[src/rtl/forward_ctrl_pkg.sv]
// forward_ctrl_pkg: select encodings, register-address width and scoreboard entry type shared by forward_ctrl and fwd_pick
package forward_ctrl_pkg;
   localparam int REG_AW = 5;
   localparam logic [1:0] SEL_RF    = 2'b00;
   localparam logic [1:0] SEL_EXMEM = 2'b01;
   localparam logic [1:0] SEL_MEMWB = 2'b10;
   localparam logic [1:0] SEL_IMM   = 2'b11;
   typedef struct packed {
      logic              valid;
      logic [REG_AW-1:0] dest;
      logic              reg_write;
      logic              mem_read;
   } sb_entry_t;
endpackage

[src/rtl/forward_ctrl_fwd_pick.sv]
// fwd_pick: chooses the forwarding source for one EX operand
// Ports: src (EX source register), mem / wb (scoreboard entries), sel (2-bit mux select).
module fwd_pick
   import forward_ctrl_pkg::*;
(
   input  logic [REG_AW-1:0] src,
   input  sb_entry_t         mem,
   input  sb_entry_t         wb,
   output logic [1:0]        sel
);
   logic mem_hit, wb_hit;
   always_comb begin
      // A load sitting in MEM has no data yet; the load-use stall keeps it from ever being needed here.
      mem_hit = mem.valid && mem.reg_write && !mem.mem_read && mem.dest != '0 && mem.dest == src;
      wb_hit  = wb.valid && wb.reg_write && wb.dest != '0 && wb.dest == src;
      sel     = mem_hit ? SEL_EXMEM : wb_hit ? SEL_MEMWB : SEL_RF;
   end
endmodule

[src/rtl/forward_ctrl.sv]
// forward_ctrl: EX-operand forwarding selects and load-use stall from a 3-entry EX/MEM/WB scoreboard
// Ports: clk, reset (sync, active-high); id_* describe the ID-stage instruction; flush kills it;
// sel_a/sel_b drive the EX operand muxes; stall holds PC and IF/ID.
// Optional: FORWARD_CTRL_PERF_EN adds stall_count, a saturating count of stalled cycles.
module forward_ctrl #(
   parameter int REG_AW = forward_ctrl_pkg::REG_AW
) (
   input  logic              clk,
   input  logic              reset,
   input  logic              id_valid,
   input  logic [REG_AW-1:0] id_rs,
   input  logic [REG_AW-1:0] id_rt,
   input  logic [REG_AW-1:0] id_dest,
   input  logic              id_reg_write,
   input  logic              id_mem_read,
   input  logic              id_alu_src,
   input  logic              flush,
   output logic [1:0]        sel_a,
   output logic [1:0]        sel_b,
   output logic              stall
`ifdef FORWARD_CTRL_PERF_EN
   ,
   output logic [31:0]       stall_count
`endif
);
   import forward_ctrl_pkg::*;
   sb_entry_t         ex_q, mem_q, wb_q, ex_d;
   logic [REG_AW-1:0] ex_rs_q, ex_rt_q, ex_rs_d, ex_rt_d;
   logic              ex_alu_src_q, ex_alu_src_d, load_use, accept;
   logic [1:0]        pick_b;

   fwd_pick u_pick_a (.src(ex_rs_q), .mem(mem_q), .wb(wb_q), .sel(sel_a));
   fwd_pick u_pick_b (.src(ex_rt_q), .mem(mem_q), .wb(wb_q), .sel(pick_b));

   always_comb begin
      load_use     = ex_q.valid && ex_q.mem_read && ex_q.dest != '0 &&
                     (ex_q.dest == id_rs || (!id_alu_src && ex_q.dest == id_rt));
      stall        = id_valid && !flush && load_use;
      accept       = id_valid && !stall && !flush;
      // Bubbles also clear the EX source fields so they can never raise a forward select.
      ex_d         = accept ? sb_entry_t'{valid: 1'b1, dest: id_dest, reg_write: id_reg_write,
                                          mem_read: id_mem_read} : '0;
      ex_rs_d      = accept ? id_rs : '0;
      ex_rt_d      = accept ? id_rt : '0;
      ex_alu_src_d = accept && id_alu_src;
      sel_b        = ex_alu_src_q ? SEL_IMM : pick_b;
   end

   always_ff @(posedge clk) begin
      if (reset) begin
         ex_q         <= '0;
         mem_q        <= '0;
         wb_q         <= '0;
         ex_rs_q      <= '0;
         ex_rt_q      <= '0;
         ex_alu_src_q <= 1'b0;
      end else begin
         ex_q         <= ex_d;
         mem_q        <= ex_q;
         wb_q         <= mem_q;
         ex_rs_q      <= ex_rs_d;
         ex_rt_q      <= ex_rt_d;
         ex_alu_src_q <= ex_alu_src_d;
      end
   end

`ifdef FORWARD_CTRL_PERF_EN
   logic [31:0] stall_count_q, stall_count_d;
   always_comb stall_count_d = (stall && stall_count_q != '1) ? stall_count_q + 32'd1 : stall_count_q;
   always_ff @(posedge clk) stall_count_q <= reset ? '0 : stall_count_d;
   assign stall_count = stall_count_q;
`endif
endmodule

[config.mk]
export PLATFORM = asap7
export DESIGN_NAME = forward_ctrl
export DESIGN_NICKNAME = d
export VERILOG_FILES = /design/src/rtl/forward_ctrl_pkg.sv /design/src/rtl/forward_ctrl_fwd_pick.sv /design/src/rtl/forward_ctrl.sv
export SDC_FILE = /design/constraint.sdc
export NUM_CORES = 1
export LEC_CHECK = 0
export ABC_AREA = 0
export BUFFER_PORTS_ARGS = -buffer_cell BUFx3_ASAP7_75t_R
export CAP_MARGIN = 20
export CORE_MARGIN = 2
export CORE_UTILIZATION = 43
export CORNER = TC
export DETAILED_ROUTE_END_ITERATION = 6
export SETUP_SLACK_MARGIN = 50.0
export SYNTH_ARGS = -nofsm -noshare
export SYNTH_HDL_FRONTEND = slang
export SYNTH_SLANG_ARGS = --single-unit
[constraint.sdc]
# times in ps, capacitances in fF
create_clock -name clk -period 305 [get_ports clk]
set_clock_uncertainty 20 [all_clocks]
set_input_delay 30.5 -clock clk [delete_from_list [all_inputs] [get_ports clk]]
set_output_delay 30.5 -clock clk [all_outputs]
set_load 10 [all_outputs]
==> impl_results.md, run 1 <==
* Outcome: complete, but fails checks
* Failing checks: setup timing
* IR Drop Worst-Case VDD at ~2000 uV
* Clock sink total at 34
* Number of buffers inserted during clock tree synthesis at 5
* Clock-pin slew on the worst setup and hold paths at about 30 ps
* Average size of a mapped cell at approximately 0.15 um2
* Classification of the worst-slack hold path: input port to flop
* Startpoint class of the critical path: flop
* Time the worst path needs with I/O delays and setup at 327 ps
* Final Power at 0.263 mW
* Chip Height at 11.3 um
* M3 Wirelength at 210 um
* Unique masters post-synth at 22
* Max Fclk at roughly 3100 MHz
* Number of global-route vias before repair at roughly 1500
* Worst-path maximum fanout at 3
* Chip width at about 11 um
* Ratio of total power to cell area at between 8000 and 9000 nW/um2
* Placer congestion estimate at 0.525
* Die ar. at between 100 and 150 um2
* Max Root-Sink Buffers at 2
* DRC errors left at 0
* Number of warning messages in the yosys log at 1
* Post-route insts no fill at between 200 and 300
* Setup repair after global routing missed its margin: true
* Post-synthesis sequential element count at 34
* Via density per instance at 5.62
* Cell Rows at 26
* M2 layer wirelength in the final routing at 143 um
* Slew of the pin with the lowest slew margin at ~130 ps
* Critical path type: flop to output port
* Clock network latency to the later pin of the worst-skew pair at 50 ps
* # fillers at 243
* Post-synthesis cell area at 22.9 um2
* Worst setup slack before clock tree synthesis at 32.8 ps
* Count of H-tree levels built during CTS at 2
* Share of synthesized area occupied by flip-flops and latches at 0.432
* Starting Density at 0.452
* Fraction of layout cells with a size suffix above 1 at 0.575
* Total via count after detailed routing at 1524
* Final worst slack at -22.4 ps
* TritonCTS clock tree: built
* GRT Util Overall at 0.0407
* Hold Vio Cnt, Final at 0
* Critical Path AT at about 280 ps
* Standard cell core area at 50.8 um2
* First-pass DRT Iterations at 3
* Share of the cycle needed by the critical path after routing at 1.07
* Leak pwr at 30.7 nW
* Placed Instances at 222
* Congestion Overflow GR at 0
* Detailed router's first-iteration violation count at 46
* Detailed Route WL at 419 um
* IO buf count at 26
* Relative slew slack at 0.601
* Crit path required time at between 200 and 300 ps
* Critical path capture point type: output port
* Detail Route Antenna Nets at 0
* M4 layer wire length in the routed design at 50 um
* Layout Area Growth over Synthesis at 35.3%
* Root buffer cell: BUFx2_ASAP7_75t_R
* Max-slew violation total from the final report at 0
* Area of the multi-input gates at 12.3 um2
* Count of antenna diodes in the layout at 0
* Finish-stage setup viols at 4
* Syn nets at 174
* Post-Synthesis Cells at 152
* Net count of the finished layout at 241
* Flip-flop and latch area at roughly 10 um2
* Detail-routed net length per standard cell at about 1.5 um
* Wire length of the first global-routing pass at 664 um
* I/O pin total at 27
* Detailed placement HPWL at approximately 320 um
* Pin count of the biggest net entering global routing at 21
* Number of maximum-capacitance violations at 0
[cells by family (layout without fill, tap and decap cells)]
family	Yosys count	in the layout	synth area share
XOR/XNOR	27	27	0.193
AO/OA/AOI/OAI	25	25	0.119
AND/OR/NAND/NOR	51	51	0.211
buffers and inverters	15	82	0.0457
flip-flops	34	34	0.432
[sequential cells by signal, summed over array words and instances, names as in the netlist]
register,count
ex_q,8
mem_q,8
wb_q,7
ex_rs_q,5
ex_rt_q,5
ex_alu_src_q,1
[final cells by class]
class	count	area share
well taps	52	0.0488
multi-input cells	103	0.396
inverters	5	0.00704
repair buffers	70	0.203
clock buffers	7	0.0249
flip-flops and latches	34	0.321
[worst max-delay path, cell delays in order, from the launching register on]
cell and delay (ps):
DFFHQNx1_ASAP7_75t_R 66, XOR2x2_ASAP7_75t_R 34, OR5x1_ASAP7_75t_R 47, OR4x1_ASAP7_75t_R 37, AOI21x1_ASAP7_75t_R 16, BUFx6f_ASAP7_75t_R 25
[routing by layer]
layer / up-vias / share of wire / global-route usage
M5: 0 / 0.038 / 0.0138
M4: 14 / 0.12 / 0.0293
M3: 68 / 0.50 / 0.0862
M7: - / 0 / 0
M6: 0 / 0 / 0
M1: 647 / - / -
M2: 795 / 0.34 / 0.0695
[per-stage QoR]
step                      area [um2]  setup TNS [ps]   util  hold slack, ps
after floorplan                 23.2               0      -            26.8
after global placement          26.2               0  0.516            29.3
after detailed placement        26.2               0  0.516            29.6
after CTS                       30.1           -74.3  0.593          0.0225
after global routing            31.1            -113  0.611           0.541
final                           31.1           -69.9  0.611            2.80
[cells in the final DEF (no fill, tap or decap)]
master / instances
AND5x1_ASAP7_75t_R: 3
AO222x2_ASAP7_75t_R: 1
BUFx10_ASAP7_75t_R: 2
DFFHQNx2_ASAP7_75t_R: 3
BUFx3_ASAP7_75t_R: 34
OA21x2_ASAP7_75t_R: 19
INVx1_ASAP7_75t_R: 5
XNOR2x2_ASAP7_75t_R: 6
XNOR2x1_ASAP7_75t_R: 6
BUFx2_ASAP7_75t_R: 33
OR4x1_ASAP7_75t_R: 3
BUFx12f_ASAP7_75t_R: 1
OAI22x1_ASAP7_75t_R: 1
NOR3x2_ASAP7_75t_R: 1
NOR2x1_ASAP7_75t_R: 17
OR3x1_ASAP7_75t_R: 1
BUFx6f_ASAP7_75t_R: 7
OAI21x1_ASAP7_75t_R: 2
OA211x2_ASAP7_75t_R: 1
AND5x2_ASAP7_75t_R: 1
AOI21x1_ASAP7_75t_R: 1
OR5x1_ASAP7_75t_R: 5
XOR2x2_ASAP7_75t_R: 15
DFFHQNx1_ASAP7_75t_R: 31
AND2x2_ASAP7_75t_R: 2
AND3x1_ASAP7_75t_R: 18
[power breakdown]
part | internal (mW) | leakage (nW) | switching [mW]
registers | 0.134 | 7.67 | 0.00299
clock network | 0.0441 | 0.955 | 0.0420
logic | 0.0248 | 22.1 | 0.0152
[path summary, 6_finish.rpt]
kind | from | endpoint | slack [ps] | cells after the start
hold / removal | id_reg_write | ex_q[1] | 3 | 4
setup reg to reg | ex_q[4] | ex_rs_q[1] | 31 | 6
hold reg to reg | ex_q[1] | mem_q[1] | 24 | 1
setup / recovery | wb_q[3] | sel_a[1] | -22 | 5
[synth_stat cells]
master | instances | area [um2]
AO222x2_ASAP7_75t_R | 1 | 0.175
OA211x2_ASAP7_75t_R | 1 | 0.117
AND3x1_ASAP7_75t_R | 18 | 1.57
OAI22x1_ASAP7_75t_R | 1 | 0.146
NOR2x1_ASAP7_75t_R | 17 | 1.49
OAI21x1_ASAP7_75t_R | 2 | 0.233
OR5x1_ASAP7_75t_R | 5 | 0.583
BUFx3_ASAP7_75t_R | 2 | 0.175
OA21x2_ASAP7_75t_R | 19 | 1.94
AND2x2_ASAP7_75t_R | 2 | 0.175
NOR3x1_ASAP7_75t_R | 1 | 0.160
XNOR2x2_ASAP7_75t_R | 6 | 0.962
AND5x1_ASAP7_75t_R | 4 | 0.467
BUFx2_ASAP7_75t_R | 7 | 0.510
AOI21x1_ASAP7_75t_R | 1 | 0.117
INVx1_ASAP7_75t_R | 5 | 0.219
OR3x1_ASAP7_75t_R | 1 | 0.0875
XOR2x2_ASAP7_75t_R | 15 | 2.41
XNOR2x1_ASAP7_75t_R | 6 | 1.05
OR4x1_ASAP7_75t_R | 3 | 0.306
DFFHQNx1_ASAP7_75t_R | 34 | 9.91
BUFx6f_ASAP7_75t_R | 1 | 0.146
[what timing repair did]
item,in CTS,in global routing
resized for setup,18,2
endpoints found under the hold margin,33,14
endpoints found under the setup margin,24,23
setup buffers,11,3
pin swaps,21,4
hold buffers,21,7
Power figures use the tool's default switching activity.
==> inputs of run 2 (changes only) <==
ABC_CLOCK_PERIOD_IN_PS = 305   (was unset)
CORE_MARGIN = 3   (was 2)
==> impl_results.md, run 2 (same netlist as run 1, synthesis figures left out) <==
* Setup repair after global routing missed its margin: true
* Number of global-route vias before repair at 1570 (+4.5%)
* Clock sink total at 34 (unchanged)
* Post-route insts no fill at 277 (+2.2%)
* Pin count of the biggest net entering global routing at 21 (unchanged)
* CP peak stage delay at 67 ps (about the same)
* Top delay family on crit path: simple AND/OR/NAND/NOR gates
* Clock network latency to the later pin of the worst-skew pair at 51 ps (about the same)
* Detail-routed net length per standard cell at 1.66 um (+7.6%)
* Worst path buffer plus inverter count at 1 (unchanged)
* Max Fclk at 3060 MHz (about the same)
* Worst reg2reg path endpoint: ex_q[7]
* Detailed placement HPWL at 349 um (+8.9%)
* Leak pwr at 31.7 nW (+3.1%)
* Worst setup slack before clock tree synthesis at 31.6 ps (-1.22 ps)
* DRC errors left at 0 (unchanged)
* Clock-pin slew on the worst setup and hold paths at 33 ps (+2 ps)
* Fraction of layout cells with a size suffix above 1 at 0.582 (+0.00688)
* Final design instance area without fill at 31.4 um2 (+0.99%)
* Most common cell after layout, fill and taps aside: BUFx3_ASAP7_75t_R
* Congestion Overflow GR at 0 (unchanged)
* IR Drop Worst-Case VDD at 2310 uV (+13%)
* Classification of the worst-slack hold path: input port to flop
* Startpoint class of the critical path: flop
* M3 Wirelength at 224 um (+6.7%)
* Wire length of the first global-routing pass at 727 um (+9.5%)
* Failing checks: setup timing
* TritonCTS clock tree: built
* Instance area at placement at 26.2 um2 (unchanged)
* GRT Util Overall at 0.0320 (-0.00877)
* Critical path type: flop to output port
* Largest regs: ex_q (8), mem_q (8), wb_q (7)
* Chip Height at 13.3 um (+18%)
* Register-to-register setup slack at 12 ps (-19 ps)
* Count of antenna diodes in the layout at 0 (unchanged)
* Path depth of the worst reg2reg path at 7 (+1)
* Placer congestion estimate at 0.505 (-3.7%)
* Standard cell core area at 50.8 um2 (unchanged)
* Chip width at 13.3 um (+18%)
* Layout Area Growth over Synthesis at 36.7%
* Detailed router's first-iteration violation count at 41 (-11%)
* Detail Route Antenna Nets at 0 (unchanged)
* Detailed Route WL at 461 um (+10%)
* Net count of the finished layout at 246 (+2.1%)
* Final worst slack at -22.2 ps (+0.247 ps)
* Critical Path AT at 277 ps (about the same)
* Ratio of total power to cell area at 8320 nW/um2 (-1.8%)
* Placed Instances at 222 (unchanged)
* Slew of the pin with the lowest slew margin at 124 ps (-4.17 ps)
* Max Root-Sink Buffers at 2 (unchanged)
* I/O pin total at 27 (unchanged)
* Time the worst path needs with I/O delays and setup at 327 ps (-0.247 ps)
* M4 layer wire length in the routed design at 64 um (+28%)
* Relative slew slack at 0.614 (+0.0130)
* Outcome: complete, but fails checks
* Worst-path maximum fanout at 3 (unchanged)
* CP Cell Sequence: XOR2x2, OR5x1, OR4x1, AOI21x1, BUFx6f
* IO buf count at 26 (unchanged)
* Root buffer cell: BUFx2_ASAP7_75t_R
* Flip-flop and latch area at 9.94 um2 (-0.15%)
* Critical path capture point type: output port
* Count of H-tree levels built during CTS at 2 (unchanged)
* Cell Rows at 26 (unchanged)
* Finish-stage setup viols at 4 (unchanged)
* Number of maximum-capacitance violations at 0 (unchanged)
* Final Power at 0.261 mW (-0.88%)
* Via density per instance at 5.39 (-4.1%)
* M2 layer wirelength in the final routing at 155 um (+8.4%)
* Share of the cycle needed by the critical path after routing at 1.07 (about the same)
* Total via count after detailed routing at 1494 (-2.0%)
* Max-slew violation total from the final report at 0 (unchanged)
* CP max stage cell: DFFHQNx1_ASAP7_75t_R
* First-pass DRT Iterations at 3 (unchanged)
* Area of the multi-input gates at 12.1 um2 (-1.3%)
* Starting Density at 0.452 (unchanged)
* Start point of the worst min-delay path: id_rs[3]
* Depth of the worst hold-timing path at 4 (unchanged)
* Reg-to-Reg Start: ex_q[4]
* Die ar. at 177 um2 (+39%)
* Number of buffers inserted during clock tree synthesis at 5 (unchanged)
* Most frequent cells in the layout: BUFx3_ASAP7_75t_R (36), BUFx2_ASAP7_75t_R (34), DFFHQNx1_ASAP7_75t_R (32)
* Worst-case hold path end point: ex_rs_q[3]
* Crit path required time at 255 ps (about the same)
* Hold Vio Cnt, Final at 0 (unchanged)
* # fillers at 274 (+13%)
## run 2: through the flow
| stage | utilization | hold WS [ps] | setup TNS [ps] |
|---|---|---|---|
| 4_1_cts | 0.595 | 0.939 | -82.8 |
| 3_5_place_dp | 0.516 | 29.8 | 0 |
| 2_1_floorplan | - | 26.8 | 0 |
| 3_3_place_gp | 0.516 | 29.1 | 0 |
| 6_report | 0.617 | 3.14 | -71.6 |
| 5_1_grt | 0.617 | 0.00720 | -120 |
## run 2: layout make-up
cell class | count | area share
clock buffers | 8 | 0.0242
inverters | 5 | 0.00697
multi-input cells | 103 | 0.387
flip-flops and latches | 34 | 0.317
well taps | 52 | 0.0483
repair buffers | 75 | 0.217
## run 2: timing repair
action                                  4_1_cts  5_1_grt
resized for setup                            17        9
pin swaps                                     7        4
hold endpoints to repair                     33        1
cloned                                        1        2
hold buffers                                 27        1
setup buffers                                 9        7
endpoints found under the setup margin       24       24
## run 2: layer usage
layer,GRT usage,vias up,share of wire
M3,0.0627,49,0.49
M6,0,0,0
M5,0.0122,0,0.037
M7,0,-,0
M4,0.0290,15,0.14
M2,0.0534,771,0.34
M1,-,659,-
## run 2: worst max path at each step
stage / start / endpoint / slack [ps] / cells after the start
after detailed placement: wb_q[3] / sel_a[1] / 32 / 5
final: wb_q[3] / sel_a[1] / -22 / 5
after global placement: wb_q[3] / sel_a[1] / 35 / 5
after global routing: wb_q[3] / sel_a[1] / -34 / 5
after floorplan: wb_q[3] / sel_a[1] / 37 / 4
after CTS: wb_q[3] / sel_a[1] / -26 / 5
## run 2: report_power, final
part,leakage [nW],internal [mW],total [mW],switching (mW)
Sequential,7.62,0.134,0.137,0.00290
Combinational,23.2,0.0255,0.0411,0.0155
Clock,0.853,0.0395,0.0828,0.0433
## run 2: worst min-delay path: stages
cell and delay (ps):
BUFx2_ASAP7_75t_R 15, BUFx3_ASAP7_75t_R 18, AND3x1_ASAP7_75t_R 15, OA21x2_ASAP7_75t_R 15
==> inputs of run 3 (changes only) <==
GPL_TIMING_DRIVEN = 0   (was unset)
==> impl_results.md, run 3 (same netlist as run 1, synthesis figures left out) <==
* Outcome: complete, but fails checks
* Failing checks: setup timing
* Finish-stage setup viols at 5 (+1)
* Largest regs: ex_q (8), mem_q (8), wb_q (7)
* CP Cell Sequence: XNOR2x1, OR5x1, OA21x2, BUFx6f, NOR3x2, BUFx6f
* Wire length of the first global-routing pass at 738 um (+1.5%)
* Post-route insts no fill at 283 (+2.2%)
* Max Root-Sink Buffers at 2 (unchanged)
* Cell Rows at 26 (unchanged)
* Classification of the worst-slack hold path: input port to flop
* Layout Area Growth over Synthesis at 40.6%
* Detailed placement HPWL at 374 um (+7.2%)
* First-pass DRT Iterations at 3 (unchanged)
* Chip Height at 13.3 um (unchanged)
* Congestion Overflow GR at 0 (unchanged)
* Count of antenna diodes in the layout at 0 (unchanged)
* Count of H-tree levels built during CTS at 2 (unchanged)
* I/O pin total at 27 (unchanged)
* Final worst slack at -32.4 ps (-10.2 ps)
* Detail-routed net length per standard cell at 1.68 um (+1.1%)
* Fraction of layout cells with a size suffix above 1 at 0.597 (+0.0152)
* Cell repeated most along the worst path: BUFx6f_ASAP7_75t_R
* Die ar. at 177 um2 (unchanged)
* Worst-path maximum fanout at 5 (+2)
* Detail Route Antenna Nets at 0 (unchanged)
* Share of power burned in combinational logic at 0.158 (about the same)
* Number of maximum-capacitance violations at 0 (unchanged)
* Critical path type: flop to output port
* Crit path required time at 255 ps (about the same)
* Finished Core Util at 0.635 (+0.0178)
* Starting Density at 0.452 (unchanged)
* Sum of negative setup slack at -93.9 ps (-22.3 ps)
* Placed Instances at 229 (+3.2%)
* Clock share of power at 0.324 (+0.007)
* Max Fclk at 2960 MHz (-3.0%)
* Detailed router's first-iteration violation count at 19 (-54%)
* IO buf count at 25 (-3.8%)
* TritonCTS clock tree: built
* Ratio of total power to cell area at 8210 nW/um2 (-1.4%)
* Critical Path AT at 287 ps (+10 ps)
* DRC errors left at 0 (unchanged)
* Standard cell core area at 50.8 um2 (unchanged)
* Total via count after detailed routing at 1553 (+3.9%)
* Time the worst path needs with I/O delays and setup at 337 ps (+10.2 ps)
* Max-slew violation total from the final report at 0 (unchanged)
* Switching pwr at 0.0603 mW (-2.3%)
* Sw frac at 0.228 (-0.00884)
* Worst path buffer plus inverter count at 2 (+1)
* GRT Util Overall at 0.0331 (+0.00111)
* Via density per instance at 5.49 (+1.7%)
* Relative slew slack at 0.801 (+0.187)
* Most frequent cells in the layout: BUFx2_ASAP7_75t_R (38), BUFx3_ASAP7_75t_R (38), DFFHQNx1_ASAP7_75t_R (32)
* Hold Vio Cnt, Final at 0 (unchanged)
* Pin count of the biggest net entering global routing at 11 (-48%)
* Net count of the finished layout at 253 (+2.8%)
* Startpoint class of the critical path: flop
* Clock-pin slew on the worst setup and hold paths at 31 ps (-2 ps)
* Placer congestion estimate at 0.501 (-0.85%)
* Relative contribution of sequential cells to total power at 0.519 (-0.006)
* Internal Pwr Total at 0.205 mW (+2.6%)
* Top delay family on crit path: flip-flops
* Chip width at 13.3 um (unchanged)
* Number of buffers inserted during clock tree synthesis at 5 (unchanged)
* Detailed Route WL at 476 um (+3.3%)
* Leak pwr at 33.4 nW (+5.3%)
* Root buffer cell: BUFx2_ASAP7_75t_R
* Number of global-route vias before repair at 1614 (+2.8%)
* Share of the cycle needed by the critical path after routing at 1.11 (+0.0335)
* Setup repair after global routing missed its margin: true
* Clock network latency to the later pin of the worst-skew pair at 50 ps (-2 ps)
* CP max stage cell: DFFHQNx2_ASAP7_75t_R
* Slew of the pin with the lowest slew margin at 63.6 ps (-59.9 ps)
* Clock sink total at 34 (unchanged)
* Critical path capture point type: output port
* CP peak stage delay at 79 ps (+12 ps)
* IR Drop Worst-Case VDD at 1910 uV (-17%)
* Register-to-register setup slack at 19 ps (+6 ps)
## run 3: timing repair
action | CTS | global route
endpoints found under the setup margin | 6 | 20
gates cloned | 2 | 0
setup buffers | 14 | 4
pin swaps | 5 | 6
gates resized for setup | 18 | 6
hold endpoints to repair | 23 | 7
hold buffers | 20 | 7
## run 3: per-layer routing
metal	wire (um)	GRT usage
M2	149	0.0487
M3	237	0.0705
M4	68	0.0301
M5	20	0.0126
M6	0	0
M7	0	0
## run 3: layout make-up
| cell class | instances | area [um2] |
|---|---|---|
| multi-input combinational | 103 | 12.3 |
| sequential | 34 | 9.94 |
| fill | 243 | 18.5 |
| buffer | 10 | 0.962 |
| clock buffer | 7 | 0.773 |
| timing repair buffer | 72 | 6.49 |
| tap | 52 | 1.52 |
| inverter | 5 | 0.233 |
## run 3: final timing paths
path	startpoint	to	cells after the start
min reg2reg	ex_q[1]	mem_q[1]	1
min	id_alu_src	ex_alu_src_q	4
max reg2reg	ex_q[2]	ex_q[7]	7
max	ex_q[6]	stall	6
## run 3: worst reg2reg max path, stage by stage, from the launching register on
cell and delay, ps:
DFFHQNx1_ASAP7_75t_R 74, XNOR2x2_ASAP7_75t_R 42, OR5x1_ASAP7_75t_R 39, OA21x2_ASAP7_75t_R 22, BUFx3_ASAP7_75t_R 19, BUFx6f_ASAP7_75t_R 18, BUFx6f_ASAP7_75t_R 19, OA211x2_ASAP7_75t_R 31
## run 3: power by group through the flow
| stage | clock [mW] | combinational, mW | sequential (mW) |
|---|---|---|---|
| finish | 0.0857 | 0.0418 | 0.137 |
| global route | 0.0912 | 0.0437 | 0.137 |
| CTS | 0.0869 | 0.0393 | 0.137 |
| detailed placement | 0 | 0.0321 | 0.143 |
| global placement | 0 | 0.0316 | 0.143 |
| floorplan | 0 | 0.0223 | 0.143 |
## run 3: per-stage QoR
| stage | instance area [um2] | hold WS, ps | total power [mW] | worst slack (ps) |
|---|---|---|---|---|
| 2_1_floorplan | 23.2 | 26.8 | 0.165 | 37.0 |
| 3_3_place_gp | 26.9 | 29.2 | 0.175 | 14.5 |
| 3_5_place_dp | 26.9 | 29.7 | 0.175 | 13.8 |
| 4_1_cts | 31.2 | 0.302 | 0.264 | -32.5 |
| 5_1_grt | 32.3 | 0.0517 | 0.272 | -43.6 |
| 6_report | 32.3 | 3.48 | 0.265 | -32.4 |
